**src/rtl/jtdd_char_rom_if.sv**
```systemverilog
// jtdd_char_rom_if
// Bundles the character-ROM fetch signals between the video layer, the
// character ROM fetcher and the SDRAM arbiter port.
//   char_addr   byte address requested by video (held until rom_ok)
//   rom_data    ROM byte for char_addr
//   rom_ok      rom_data valid
//   sdram_req   SDRAM read request, level, held until acknowledged
//   sdram_addr  SDRAM 16-bit-word address
//   sdram_ack   one-cycle pulse: request accepted
//   data_rdy    one-cycle pulse: data_read valid
//   data_read   SDRAM read data
// Modports:
//   slave  - the fetcher (jtdd_char_rom)
//   master - the environment driving char_addr and the SDRAM responses
interface jtdd_char_rom_if;
  logic [14:0] char_addr;
  logic [7:0]  rom_data;
  logic        rom_ok;
  logic        sdram_req;
  logic [21:0] sdram_addr;
  logic        sdram_ack;
  logic        data_rdy;
  logic [31:0] data_read;

  modport slave (
    input  char_addr, sdram_ack, data_rdy, data_read,
    output rom_data, rom_ok, sdram_req, sdram_addr
  );

  modport master (
    output char_addr, sdram_ack, data_rdy, data_read,
    input  rom_data, rom_ok, sdram_req, sdram_addr
  );
endinterface

```
**src/rtl/jtdd_char_rom.sv**
```systemverilog
// jtdd_char_rom
// Character ROM fetcher with a one-line, 32-bit cache. Video presents a byte
// address; on a hit the byte is returned one cycle later, on a miss the
// containing 32-bit word is read from SDRAM and cached.
// Parameters:
//   CHAR_OFFSET  SDRAM word address of char ROM byte 0
//   TIMEOUT      cycles allowed per SDRAM phase (timeout build only)
// Ports:
//   clk          system clock
//   rst          synchronous, active-high reset
//   downloading  ROM download in progress: blocks and invalidates the fetcher
//   bus          jtdd_char_rom_if.slave (video request/response + SDRAM port)
// Configuration macro:
//   JTDD_CHARROM_TIMEOUT_EN  abort a REQ/WAIT phase after TIMEOUT cycles
module jtdd_char_rom #(
  parameter logic [21:0] CHAR_OFFSET = 22'h0,
  parameter logic [7:0]  TIMEOUT     = 8'd255
) (
  input  logic           clk,
  input  logic           rst,
  input  logic           downloading,
  jtdd_char_rom_if.slave bus
);

  typedef enum logic [1:0] {IDLE, REQ, WAIT} state_t;

  state_t      state;
  logic        valid;
  logic [12:0] tag;
  logic [31:0] word;
  logic [12:0] fetch_tag;

  // Hit test and byte select look at the cache as it stands before the edge.
  logic        hit;
  logic [7:0]  sel_byte;

  assign hit      = valid && (tag == bus.char_addr[14:2]);
  assign sel_byte = word[{bus.char_addr[1:0], 3'b000} +: 8];

`ifdef JTDD_CHARROM_TIMEOUT_EN
  logic [7:0] cnt;
  logic       expired;

  // Abort on the TIMEOUT-th cycle spent in the phase.
  assign expired = (cnt == TIMEOUT - 8'd1);
`else
  logic unused_timeout;
  assign unused_timeout = ^TIMEOUT;
`endif

  // NOTE: all state is updated with non-blocking assignments so every branch
  // below sees the pre-edge values, independent of statement order.
  always_ff @(posedge clk) begin
    if (rst) begin
      state          <= IDLE;
      valid          <= 1'b0;
      tag            <= '0;
      word           <= '0;
      fetch_tag      <= '0;
      bus.rom_data   <= 8'h00;
      bus.rom_ok     <= 1'b0;
      bus.sdram_req  <= 1'b0;
      bus.sdram_addr <= CHAR_OFFSET;
`ifdef JTDD_CHARROM_TIMEOUT_EN
      cnt            <= '0;
`endif
    end else if (downloading) begin
      // Download owns the ROM: drop any fetch and forget the cached word.
      state         <= IDLE;
      valid         <= 1'b0;
      bus.rom_ok    <= 1'b0;
      bus.sdram_req <= 1'b0;
    end else begin
      bus.rom_ok   <= hit;
      bus.rom_data <= sel_byte;
`ifdef JTDD_CHARROM_TIMEOUT_EN
      cnt <= cnt + 8'd1;
`endif
      case (state)
        IDLE: begin
          if (!hit) begin
            fetch_tag      <= bus.char_addr[14:2];
            // 22-bit sum wraps modulo 2^22.
            bus.sdram_addr <= CHAR_OFFSET + {8'd0, bus.char_addr[14:2], 1'b0};
            bus.sdram_req  <= 1'b1;
            state          <= REQ;
`ifdef JTDD_CHARROM_TIMEOUT_EN
            cnt            <= '0;
`endif
          end
        end

        REQ: begin
          if (bus.sdram_ack) begin
            bus.sdram_req <= 1'b0;
            if (bus.data_rdy) begin
              word  <= bus.data_read;
              tag   <= fetch_tag;
              valid <= 1'b1;
              state <= IDLE;
            end else begin
              state <= WAIT;
`ifdef JTDD_CHARROM_TIMEOUT_EN
              cnt   <= '0;
`endif
            end
`ifdef JTDD_CHARROM_TIMEOUT_EN
          end else if (expired) begin
            bus.sdram_req <= 1'b0;
            state         <= IDLE;
`endif
          end
        end

        WAIT: begin
          if (bus.data_rdy) begin
            word  <= bus.data_read;
            tag   <= fetch_tag;
            valid <= 1'b1;
            state <= IDLE;
`ifdef JTDD_CHARROM_TIMEOUT_EN
          end else if (expired) begin
            state <= IDLE;
`endif
          end
        end

        default: state <= IDLE;
      endcase
    end
  end

endmodule

```
**src/flat_wrapper.sv**
```systemverilog
// flat-port wrapper written by rule: the top's interface ports become plain ports
module jtdd_char_rom_flat 
#(
  parameter logic [21:0] CHAR_OFFSET = 22'h0,
  parameter logic [7:0]  TIMEOUT     = 8'd255
)
  (clk, rst, downloading, bus_char_addr, bus_sdram_ack, bus_data_rdy, bus_data_read, bus_rom_data, bus_rom_ok, bus_sdram_req, bus_sdram_addr);
  jtdd_char_rom_if bus_i ();
  input  logic clk;
  input  logic rst;
  input  logic downloading;
  input wire logic [$bits(bus_i.char_addr)-1:0] bus_char_addr;
  input wire logic [$bits(bus_i.sdram_ack)-1:0] bus_sdram_ack;
  input wire logic [$bits(bus_i.data_rdy)-1:0] bus_data_rdy;
  input wire logic [$bits(bus_i.data_read)-1:0] bus_data_read;
  output wire logic [$bits(bus_i.rom_data)-1:0] bus_rom_data;
  output wire logic [$bits(bus_i.rom_ok)-1:0] bus_rom_ok;
  output wire logic [$bits(bus_i.sdram_req)-1:0] bus_sdram_req;
  output wire logic [$bits(bus_i.sdram_addr)-1:0] bus_sdram_addr;
  assign bus_i.char_addr = bus_char_addr;
  assign bus_i.sdram_ack = bus_sdram_ack;
  assign bus_i.data_rdy = bus_data_rdy;
  assign bus_i.data_read = bus_data_read;
  assign bus_rom_data = bus_i.rom_data;
  assign bus_rom_ok = bus_i.rom_ok;
  assign bus_sdram_req = bus_i.sdram_req;
  assign bus_sdram_addr = bus_i.sdram_addr;
  jtdd_char_rom #(.CHAR_OFFSET(CHAR_OFFSET), .TIMEOUT(TIMEOUT)) u_core (.clk(clk), .rst(rst), .downloading(downloading), .bus(bus_i));
endmodule
```
**config.mk**
```make
export PLATFORM = asap7
export DESIGN_NAME = jtdd_char_rom_flat
export DESIGN_NICKNAME = d
export VERILOG_FILES = /design/src/rtl/jtdd_char_rom_if.sv /design/src/rtl/jtdd_char_rom.sv /design/src/flat_wrapper.sv
export SDC_FILE = /design/constraint.sdc
export NUM_CORES = 1
export LEC_CHECK = 0
export ABC_AREA = 0
export BUFFER_PORTS_ARGS = -buffer_cell BUFx2_ASAP7_75t_R
export CORE_MARGIN = 1
export CORE_UTILIZATION = 50
export CORNER = BC
export DETAILED_ROUTE_END_ITERATION = 8
export PLACE_DENSITY = 0.8
export RECOVER_POWER = 100
export SLEW_MARGIN = 20
export SYNTH_ARGS = -nofsm -noshare
export SYNTH_HDL_FRONTEND = slang
export SYNTH_SLANG_ARGS = --single-unit
export TNS_END_PERCENT = 30
```
**constraint.sdc**
```tcl
# times in ps, capacitances in fF
create_clock -name clk -period 205 [get_ports clk]
set_clock_uncertainty 10 [all_clocks]
set_input_delay 41 -clock clk [delete_from_list [all_inputs] [get_ports clk]]
set_output_delay 41 -clock clk [all_outputs]
set_load 2 [all_outputs]
```
==> impl_metrics.tcl, run 1 <==
set metrics [dict create \
    status "complete, but fails checks" \
    violations "setup timing" \
    place_area_um2 56.6 \
    slowest_delay_ps 45 \
    worstSetupEndpointType "flip-flop" \
    worstRegToRegCells 6 \
    yosysMostFrequentCell "DFFHQNx1" \
    setup_slack_ps -4.26 \
    wl_um 948 \
    hold_depth 2 \
    path_cells "XNOR2x2, OR4x1, OR5x2, BUFx6f, AND3x1, OA21x2" \
    dieArea_um2 140 \
    fin_cells 543 \
    grt.total_usage 0.0849 \
    wire_per_inst_um 1.75 \
    synth.avg_cell_area_um2 0.131 \
    initial_core_util 0.510 \
    timing_hold_violations_final 0 \
    fmax_mhz 4780 \
    cp_slowest_cell "OR5x2" \
    synthFlopType "DFFHQNx1" \
    worstPathMaxFanout 14 \
    die_y_um 11.8 \
    required_ps 241 \
    core_area_um2 95.0 \
    ctsLongestPathBuffers 2 \
    cp_top_family "simple AND/OR/NAND/NOR gates" \
    ios 84 \
    ys_ff_latch 71 \
    setup_viol 15 \
    drc 0 \
    ir_worst_vdd_uv 4720 \
    fin_crit_ps 209 \
    cts_tree "built" \
    drt_iter0_drc 103 \
    rsz0062_at_grt "true" \
    max_slew_margin 0.740 \
    clkSinkCount 71 \
    final_layout_size_suffix_gt1_frac 0.482 \
    grt_overflow_total 0 \
    detail-route-antenna-nets 0 \
    synth.distinct_cells 27 \
    dr.pass1.iters 3 \
    async_flop_share 0 \
    synth.top_cells.by_count "DFFHQNx1, OA211x2, NAND2x1, INVx1, BUFx2" \
    fin_crit_sh 1.02 \
    cp.arrival_ps 245 \
    clk_pin_slew_ps 25 \
    hold_class "primary input to flip-flop" \
    dpl.hpwl_um 698 \
    numCtsBuffers 9 \
    start_kind "flip-flop" \
    p_leak_nw 37.4 \
    grt_pass1_vias 3460 \
    path_depth 6 \
    criticalPathCategory "flip-flop to flip-flop" \
    syn_inst 371 \
    yosysWarnings 1 \
    worst-path-buf-inv 1 \
    n_antenna_cell 0 \
    clock_latency_ps 46 \
    yosys.area.top_type_share 0.428 \
    place.gp.congestion 0.562 \
    power_w 0.00102 \
    fin_area_um2 58.2 \
    ys_seq_area_frac 0.428 \
    port_buffers 74 \
    grt_first_pass_wirelength_um 1520 \
    drv_cap 0 \
    die_x_um 11.8 \
    synthTopCellsByArea "DFFHQNx1, OA211x2, NAND2x1" \
    clock-root-buffer "BUFx2" \
    fin_nets 519 \
    slew_viol_final 0 \
    placement_rows 36 \
    p_per_area_nw_per_um2 17600 \
    synth_area_um2 48.4 \
    htreeDepth 3 \
    grt_max_degree 34 \
    synth.largest_area_cell "DFFHQNx1" \
    viasPerCell 6.52 \
    worstMarginPinSlew_ps 83.0 \
    syn2layout_area_growth_pct 20.2 \
    dp_cells 521 \
    cts_resized 0 \
    num_vias 3541 \
    dpl_worst_slack_ps -17.1 \
    finalCoreUtilization 0.612 \
]
flip-flops by register name, indices dropped and copies added (netlist names):
name                  cells
u_core.word              32
u_core.fetch_tag         13
u_core.tag               13
u_core.bus.rom_data       8
u_core.state              2
u_core.bus.rom_ok         1
u_core.bus.sdram_req      1
u_core.valid              1
cells by family (layout without fill, tap and decap cells):
kind of cell | Yosys count | in the layout | share of synthesized area
buf+inv | 82 | 174 | 0.0982
compound gates | 91 | 91 | 0.218
simple gates | 114 | 114 | 0.216
other cells | 1 | 9 | 0.000903
xor+xnor | 12 | 12 | 0.0400
flops | 71 | 71 | 0.428
metal layers:
metal | routed length (µm) | GRT usage
M7 | 0 | 0
M6 | 0 | 0
M5 | 66 | 0.0455
M4 | 90 | 0.0265
M3 | 424 | 0.155
M2 | 366 | 0.193
layout by cell type (no fill, tap or decap), types with 2 or more instances in the layout:
cell type	netlist	layout
AND3x1	3	3
AND4x1	9	9
AND4x2	4	4
AO21x1	6	6
AO21x2	9	9
BUFx2	33	95
BUFx3	0	28
BUFx6f	2	2
DFFHQNx1	71	71
INVx1	47	47
NAND2x1	62	62
NOR2x1	17	17
OA211x2	69	69
OA21x2	2	2
OR3x1	10	10
OR4x1	4	4
OR5x1	2	2
TIELOx1	1	9
XNOR2x2	11	11
worst paths after layout:
check	startpoint	endpoint	slack [ps]
worst max-delay path	u_core.tag[8]	u_core.bus.sdram_req	-4
worst min register to register	u_core.valid	u_core.valid	29
worst max register to register	u_core.tag[8]	u_core.bus.sdram_req	-4
worst min-delay path	bus_data_read[1]	u_core.word[1]	3
timing repair:
action | CTS | global route
setup buffers | 1 | 0
hold buffers | 1 | 5
pin swaps | 2 | 1
setup endpoints to repair | 15 | 15
hold endpoints to repair | 1 | 5
worst reg2reg max path, delay by kind of cell, from the launching register on:
| family | cells | stage delay, ps |
|---|---|---|
| flops | 1 | 45 |
| xor+xnor | 1 | 29 |
| compound gates | 1 | 17 |
| simple gates | 3 | 89 |
| buf+inv | 1 | 20 |
through the flow:
stage / hold WS, ps / TNS [ps]
after global placement: 27.5 / -206
after detailed placement: 28.3 / -244
after global routing: 0.0206 / -94.2
final: 2.95 / -50.4
after floorplan: 25.2 / -62.6
after CTS: 0.0970 / -27.8
where the power goes:
group	switching, W	internal, W	total [W]
Sequential	0.0000134	0.000544	0.000557
Combinational	0.0000771	0.0000894	0.000167
Clock	0.000173	0.000127	0.000300
layout make-up:
cell class / count / area [µm²]
Tie cell: 9 / 0.394
Multi-Input combinational cell: 217 / 22.9
Sequential cell: 71 / 20.7
Inverter: 47 / 2.06
Fill cell: 522 / 36.8
Tap cell: 72 / 2.10
Timing Repair Buffer: 112 / 8.72
Clock buffer: 15 / 1.30
Note: power is estimated with default switching activity, not from simulation.
==> run 2: changes to the inputs <==
--- a/config.mk
+++ b/config.mk
@@ -12,7 +12,6 @@
 export CORNER = BC
 export DETAILED_ROUTE_END_ITERATION = 8
 export PLACE_DENSITY = 0.8
-export RECOVER_POWER = 100
 export SLEW_MARGIN = 20
 export SYNTH_ARGS = -nofsm -noshare
 export SYNTH_HDL_FRONTEND = slang
==> impl_metrics.tcl, run 2 (same netlist as run 1, synthesis figures left out) <==
set metrics [dict create \
    grt_max_degree 34 \
    fin_area_um2 58.4 \
    r2r_start "u_core.tag[8]" \
    slew_viol_final 0 \
    criticalPathCategory "flip-flop to flip-flop" \
    path_cells "XNOR2x2, OR4x1, OR5x2, BUFx6f, AND3x1, OA21x2" \
    setup_viol 15 \
    rsz0062_at_grt "true" \
    ios 84 \
    ir_worst_vdd_uv 4720 \
    dieArea_um2 140 \
    detail-route-antenna-nets 0 \
    clkSinkCount 71 \
    cp_top_family "simple AND/OR/NAND/NOR gates" \
    place_area_um2 56.6 \
    worstPathMaxFanout 14 \
    final_layout_size_suffix_gt1_frac 0.482 \
    clock_latency_ps 46 \
    ctsLongestPathBuffers 2 \
    worstSetupEndpointType "flip-flop" \
    regMostFlops "u_core.word" \
    timing_hold_violations_final 0 \
    r2r-end "u_core.bus.sdram_req" \
    drv_cap 0 \
    wl_um 947 \
    layout_common_cells "BUFx2, DFFHQNx1, OA211x2" \
    dpl.hpwl_um 698 \
    power_w 0.00102 \
    clock-root-buffer "BUFx2" \
    violations "setup timing" \
    port_buffers 74 \
    fin_hold_ws_ps 2.95 \
    syn2layout_area_growth_pct 20.6 \
    fmax_mhz 4780 \
    die_y_um 11.8 \
    start_kind "flip-flop" \
    cts_tree "built" \
    hold_depth 2 \
    reg_top3 "u_core.word: 32 flops, u_core.fetch_tag: 13 flops, u_core.tag: 13 flops" \
    worstRegToRegCells 6 \
    grt_pass1_vias 3460 \
    setup_slack_ps -4.27 \
    cp_slowest_cell "OR5x2" \
    layout_commonest_cell "BUFx2" \
    viasPerCell 6.52 \
    finalCoreUtilization 0.615 \
    max_slew_margin 0.740 \
    drt_iter0_drc 100 \
    fin_crit_sh 1.02 \
    reg2reg_slack_ps -4 \
    wl_m2_um 363 \
    drc 0 \
    place.gp.congestion 0.562 \
    grt_overflow_total 0 \
    placement_rows 36 \
    die_x_um 11.8 \
    fin_nets 519 \
    hold_class "primary input to flip-flop" \
    worstMarginPinSlew_ps 83.0 \
    cts_resized 0 \
    clk_pin_slew_ps 25 \
    cp.arrival_ps 245 \
    numCtsBuffers 9 \
    initial_core_util 0.510 \
    p_per_area_nw_per_um2 17500 \
    required_ps 241 \
    slowest_delay_ps 45 \
    wire_per_inst_um 1.74 \
    wl_m4_um 92 \
    num_vias 3539 \
    worst-path-buf-inv 1 \
    status "complete, but fails checks" \
    grt_first_pass_wirelength_um 1520 \
    fin_crit_ps 209 \
    dr.pass1.iters 3 \
    wl_m3_um 424 \
    worstHoldEndpoint "u_core.word[1]" \
    htreeDepth 3 \
    p_leak_nw 37.9 \
    core_area_um2 95.0 \
    n_antenna_cell 0 \
    largest_reg_flops 32 \
    hold_start "bus_data_read[1]" \
    grt.total_usage 0.0849 \
]
-- run 2: cell count changes in the layout (fill, tap and decap cells not counted) --
cell	before	now
BUFx6f	2	5
BUFx2	95	93
BUFx3	28	27
-- run 2: layout make-up --
type                       instances  area (µm²)
timing repair buffer             112        8.92
multi-input combinational        217        22.9
tap                               72        2.10
clock buffer                      15        1.30
fill                             518        36.6
tie                                9       0.394
sequential                        71        20.7
inverter                          47        2.06
-- run 2: where the power goes --
group,internal [W],switching (W)
clock network,0.000127,0.000173
logic,0.0000899,0.0000772
registers,0.000544,0.0000134
total,0.000761,0.000264
-- run 2: worst max path at each step --
stage | cells past startpoint | end | slack [ps] | start
after floorplan | 6 | u_core.fetch_tag[10] | -6 | u_core.tag[8]
after global placement | 7 | u_core.fetch_tag[9] | -14 | bus_char_addr[6]
after detailed placement | 7 | u_core.fetch_tag[7] | -17 | bus_char_addr[10]
after CTS | 6 | u_core.fetch_tag[5] | -3 | u_core.tag[8]
after global routing | 6 | u_core.fetch_tag[7] | -7 | u_core.tag[8]
final | 6 | u_core.bus.sdram_req | -4 | u_core.tag[8]
-- run 2: timing repair --
| item | in CTS | in global routing |
|---|---|---|
| hold buffers | 1 | 5 |
| setup buffers | 1 | 0 |
| hold endpoints to repair | 1 | 5 |
| pin swaps | 2 | 1 |
| gates cloned | 0 | 0 |
| setup endpoints to repair | 15 | 15 |
-- run 2: layer usage --
metal,vias to the layer above,GRT usage,share of wire
M7,-,0,0
M1,1435,-,-
M5,2,0.0455,0.070
M3,195,0.155,0.45
M6,0,0,0
M2,1843,0.193,0.38
M4,64,0.0265,0.097
-- run 2: through the flow --
step	cells	setup TNS (ps)	setup WS [ps]
floorplan	379	-62.6	-5.95
global placement	521	-206	-14.2
detailed placement	521	-244	-17.1
CTS	538	-27.8	-3.25
global route	543	-94.2	-7.38
finish	543	-50.5	-4.27
==> run 3: changes to the inputs <==
==> constraint.sdc (replaced) <==
# times in ps, capacitances in fF
create_clock -name clk -period 180 [get_ports clk]
set_clock_uncertainty 10 [all_clocks]
set_input_delay 36 -clock clk [delete_from_list [all_inputs] [get_ports clk]]
set_output_delay 36 -clock clk [all_outputs]
set_load 2 [all_outputs]
==> impl_metrics.tcl, run 3 (same netlist as run 1, synthesis figures left out) <==
set metrics [dict create \
    status "complete, but fails checks" \
    violations "setup timing" \
    cp.arrival_ps 246 \
    rsz0062_at_grt "true" \
    ios 84 \
    port_buffers 74 \
    wire_per_inst_um 1.73 \
    clkSinkCount 71 \
    grt_first_pass_wirelength_um 1660 \
    clock-root-buffer "BUFx2" \
    dr.pass1.iters 4 \
    reg_top3 "u_core.word: 32 flops, u_core.fetch_tag: 13 flops, u_core.tag: 13 flops" \
    setup_slack_ps -29.4 \
    cts_tree "built" \
    max_slew_margin 0.837 \
    fillers 482 \
    worstPathMaxFanout 14 \
    numCtsBuffers 9 \
    grt_pass1_vias 3711 \
    htreeDepth 3 \
    r2r-end "u_core.bus.sdram_req" \
    syn2layout_area_growth_pct 31.4 \
    criticalPathCategory "flip-flop to flip-flop" \
    die_x_um 11.8 \
    setup_viol 61 \
    power_w 0.00127 \
    ctsLongestPathBuffers 2 \
    num_vias 3848 \
    grt_overflow_total 0 \
    regMostFlops "u_core.word" \
    fin_crit_ps 209 \
    multiInputGateArea_um2 23.1 \
    core_area_um2 95.0 \
    drc 0 \
    dpl.hpwl_um 712 \
    largest_reg_flops 32 \
    detail-route-antenna-nets 0 \
    drt_iter0_drc 139 \
    fmax_mhz 4770 \
    n_antenna_cell 0 \
    wl_um 1030 \
    hold_start "bus_char_addr[11]" \
    r2r_start "u_core.tag[5]" \
    clk_pin_slew_ps 26 \
    dpl_worst_slack_ps -36.7 \
    timing_hold_violations_final 0 \
    drv_cap 0 \
    grt.total_usage 0.0925 \
    fin_nets 572 \
    die_y_um 11.8 \
    p_leak_nw 43.7 \
    clock_latency_ps 47 \
    layout_commonest_cell "BUFx2" \
    worstHoldEndpoint "u_core.fetch_tag[9]" \
    grt_max_degree 35 \
    hold_class "primary input to flip-flop" \
    dieArea_um2 140 \
    final_layout_size_suffix_gt1_frac 0.541 \
    ir_worst_vdd_uv 5530 \
    slew_viol_final 0 \
    initial_core_util 0.510 \
    regArea_um2 20.7 \
    reg2reg_slack_ps -29 \
    viasPerCell 6.45 \
    worstRegToRegCells 6 \
    hold_depth 3 \
    layout_common_cells "BUFx2, DFFHQNx1, OA211x2" \
    p_per_area_nw_per_um2 20000 \
    place.gp.congestion 0.564 \
    fin_crit_sh 1.16 \
    worstMarginPinSlew_ps 52.2 \
    required_ps 217 \
    placement_rows 36 \
    worstSetupEndpointType "flip-flop" \
    start_kind "flip-flop" \
]
## run 3: changes by cell type in the layout (fill, tap and decap cells not counted), sizes merged
cell  before  now
BUF      127  180
INV       47   48
## run 3: worst max-delay path by stage
stage                      start              endpoint  slack, ps  depth (start not counted)
6_report           u_core.tag[5]  u_core.bus.sdram_req        -29                          6
3_5_place_dp   bus_char_addr[10]   u_core.fetch_tag[8]        -37                          7
3_3_place_gp    bus_char_addr[6]  u_core.bus.sdram_req        -33                          7
4_1_cts            u_core.tag[4]  u_core.bus.sdram_req        -27                          6
2_1_floorplan      u_core.tag[8]  u_core.fetch_tag[10]        -31                          6
5_1_grt            u_core.tag[8]  u_core.bus.sdram_req        -33                          6
## run 3: area by class of cell
type                            instances  share of cell area
Multi-Input combinational cell        217               0.363
Sequential cell                        71               0.325
Timing Repair Buffer                  165               0.214
Tap cell                               72              0.0330
Inverter                               47              0.0323
Clock buffer                           15              0.0254
Tie cell                                9             0.00619
Clock inverter                          1             0.00115
## run 3: routing by layer
layer / track usage / up-vias / wire, µm
M4: 0.0276 / 64 / 93
M5: 0.0455 / 0 / 61
M7: 0 / - / 0
M6: 0 / 0 / 0
M1: - / 1542 / -
M2: 0.210 / 2032 / 408
M3: 0.173 / 210 / 468
## run 3: power by group
group | switching, W | leakage, nW | internal [W]
Clock | 0.000211 | 1.30 | 0.000209
Combinational | 0.0000956 | 30.7 | 0.000123
Sequential | 0.0000152 | 11.6 | 0.000620
## run 3: stage by stage
step | hold slack, ps | utilization | instance area, µm² | TNS [ps] | cells
floorplan | 21.3 | - | 49.4 | -878 | 379
global placement | 34.5 | 0.611 | 58.1 | -779 | 535
detailed placement | 35.1 | 0.611 | 58.1 | -806 | 535
CTS | 0.653 | 0.664 | 63.1 | -647 | 592
global route | 0.997 | 0.670 | 63.6 | -1047 | 597
finish | 4.06 | 0.670 | 63.6 | -837 | 597
## run 3: critical path: stages (launching register included)
cell and delay [ps]:
DFFHQNx1 50, AO222x2 33, OR3x1 22, OR5x2 38, BUFx6f 20, AND3x1 16
OA21x2 17
## run 3: repair_timing
action                     in CTS  in global routing
gates resized for setup         4                  5
pin swaps                       5                  4
hold endpoints to repair       33                  3
gates cloned                    3                  0
setup endpoints to repair      57                 61
setup buffers                   4                  2
hold buffers                   34                  3
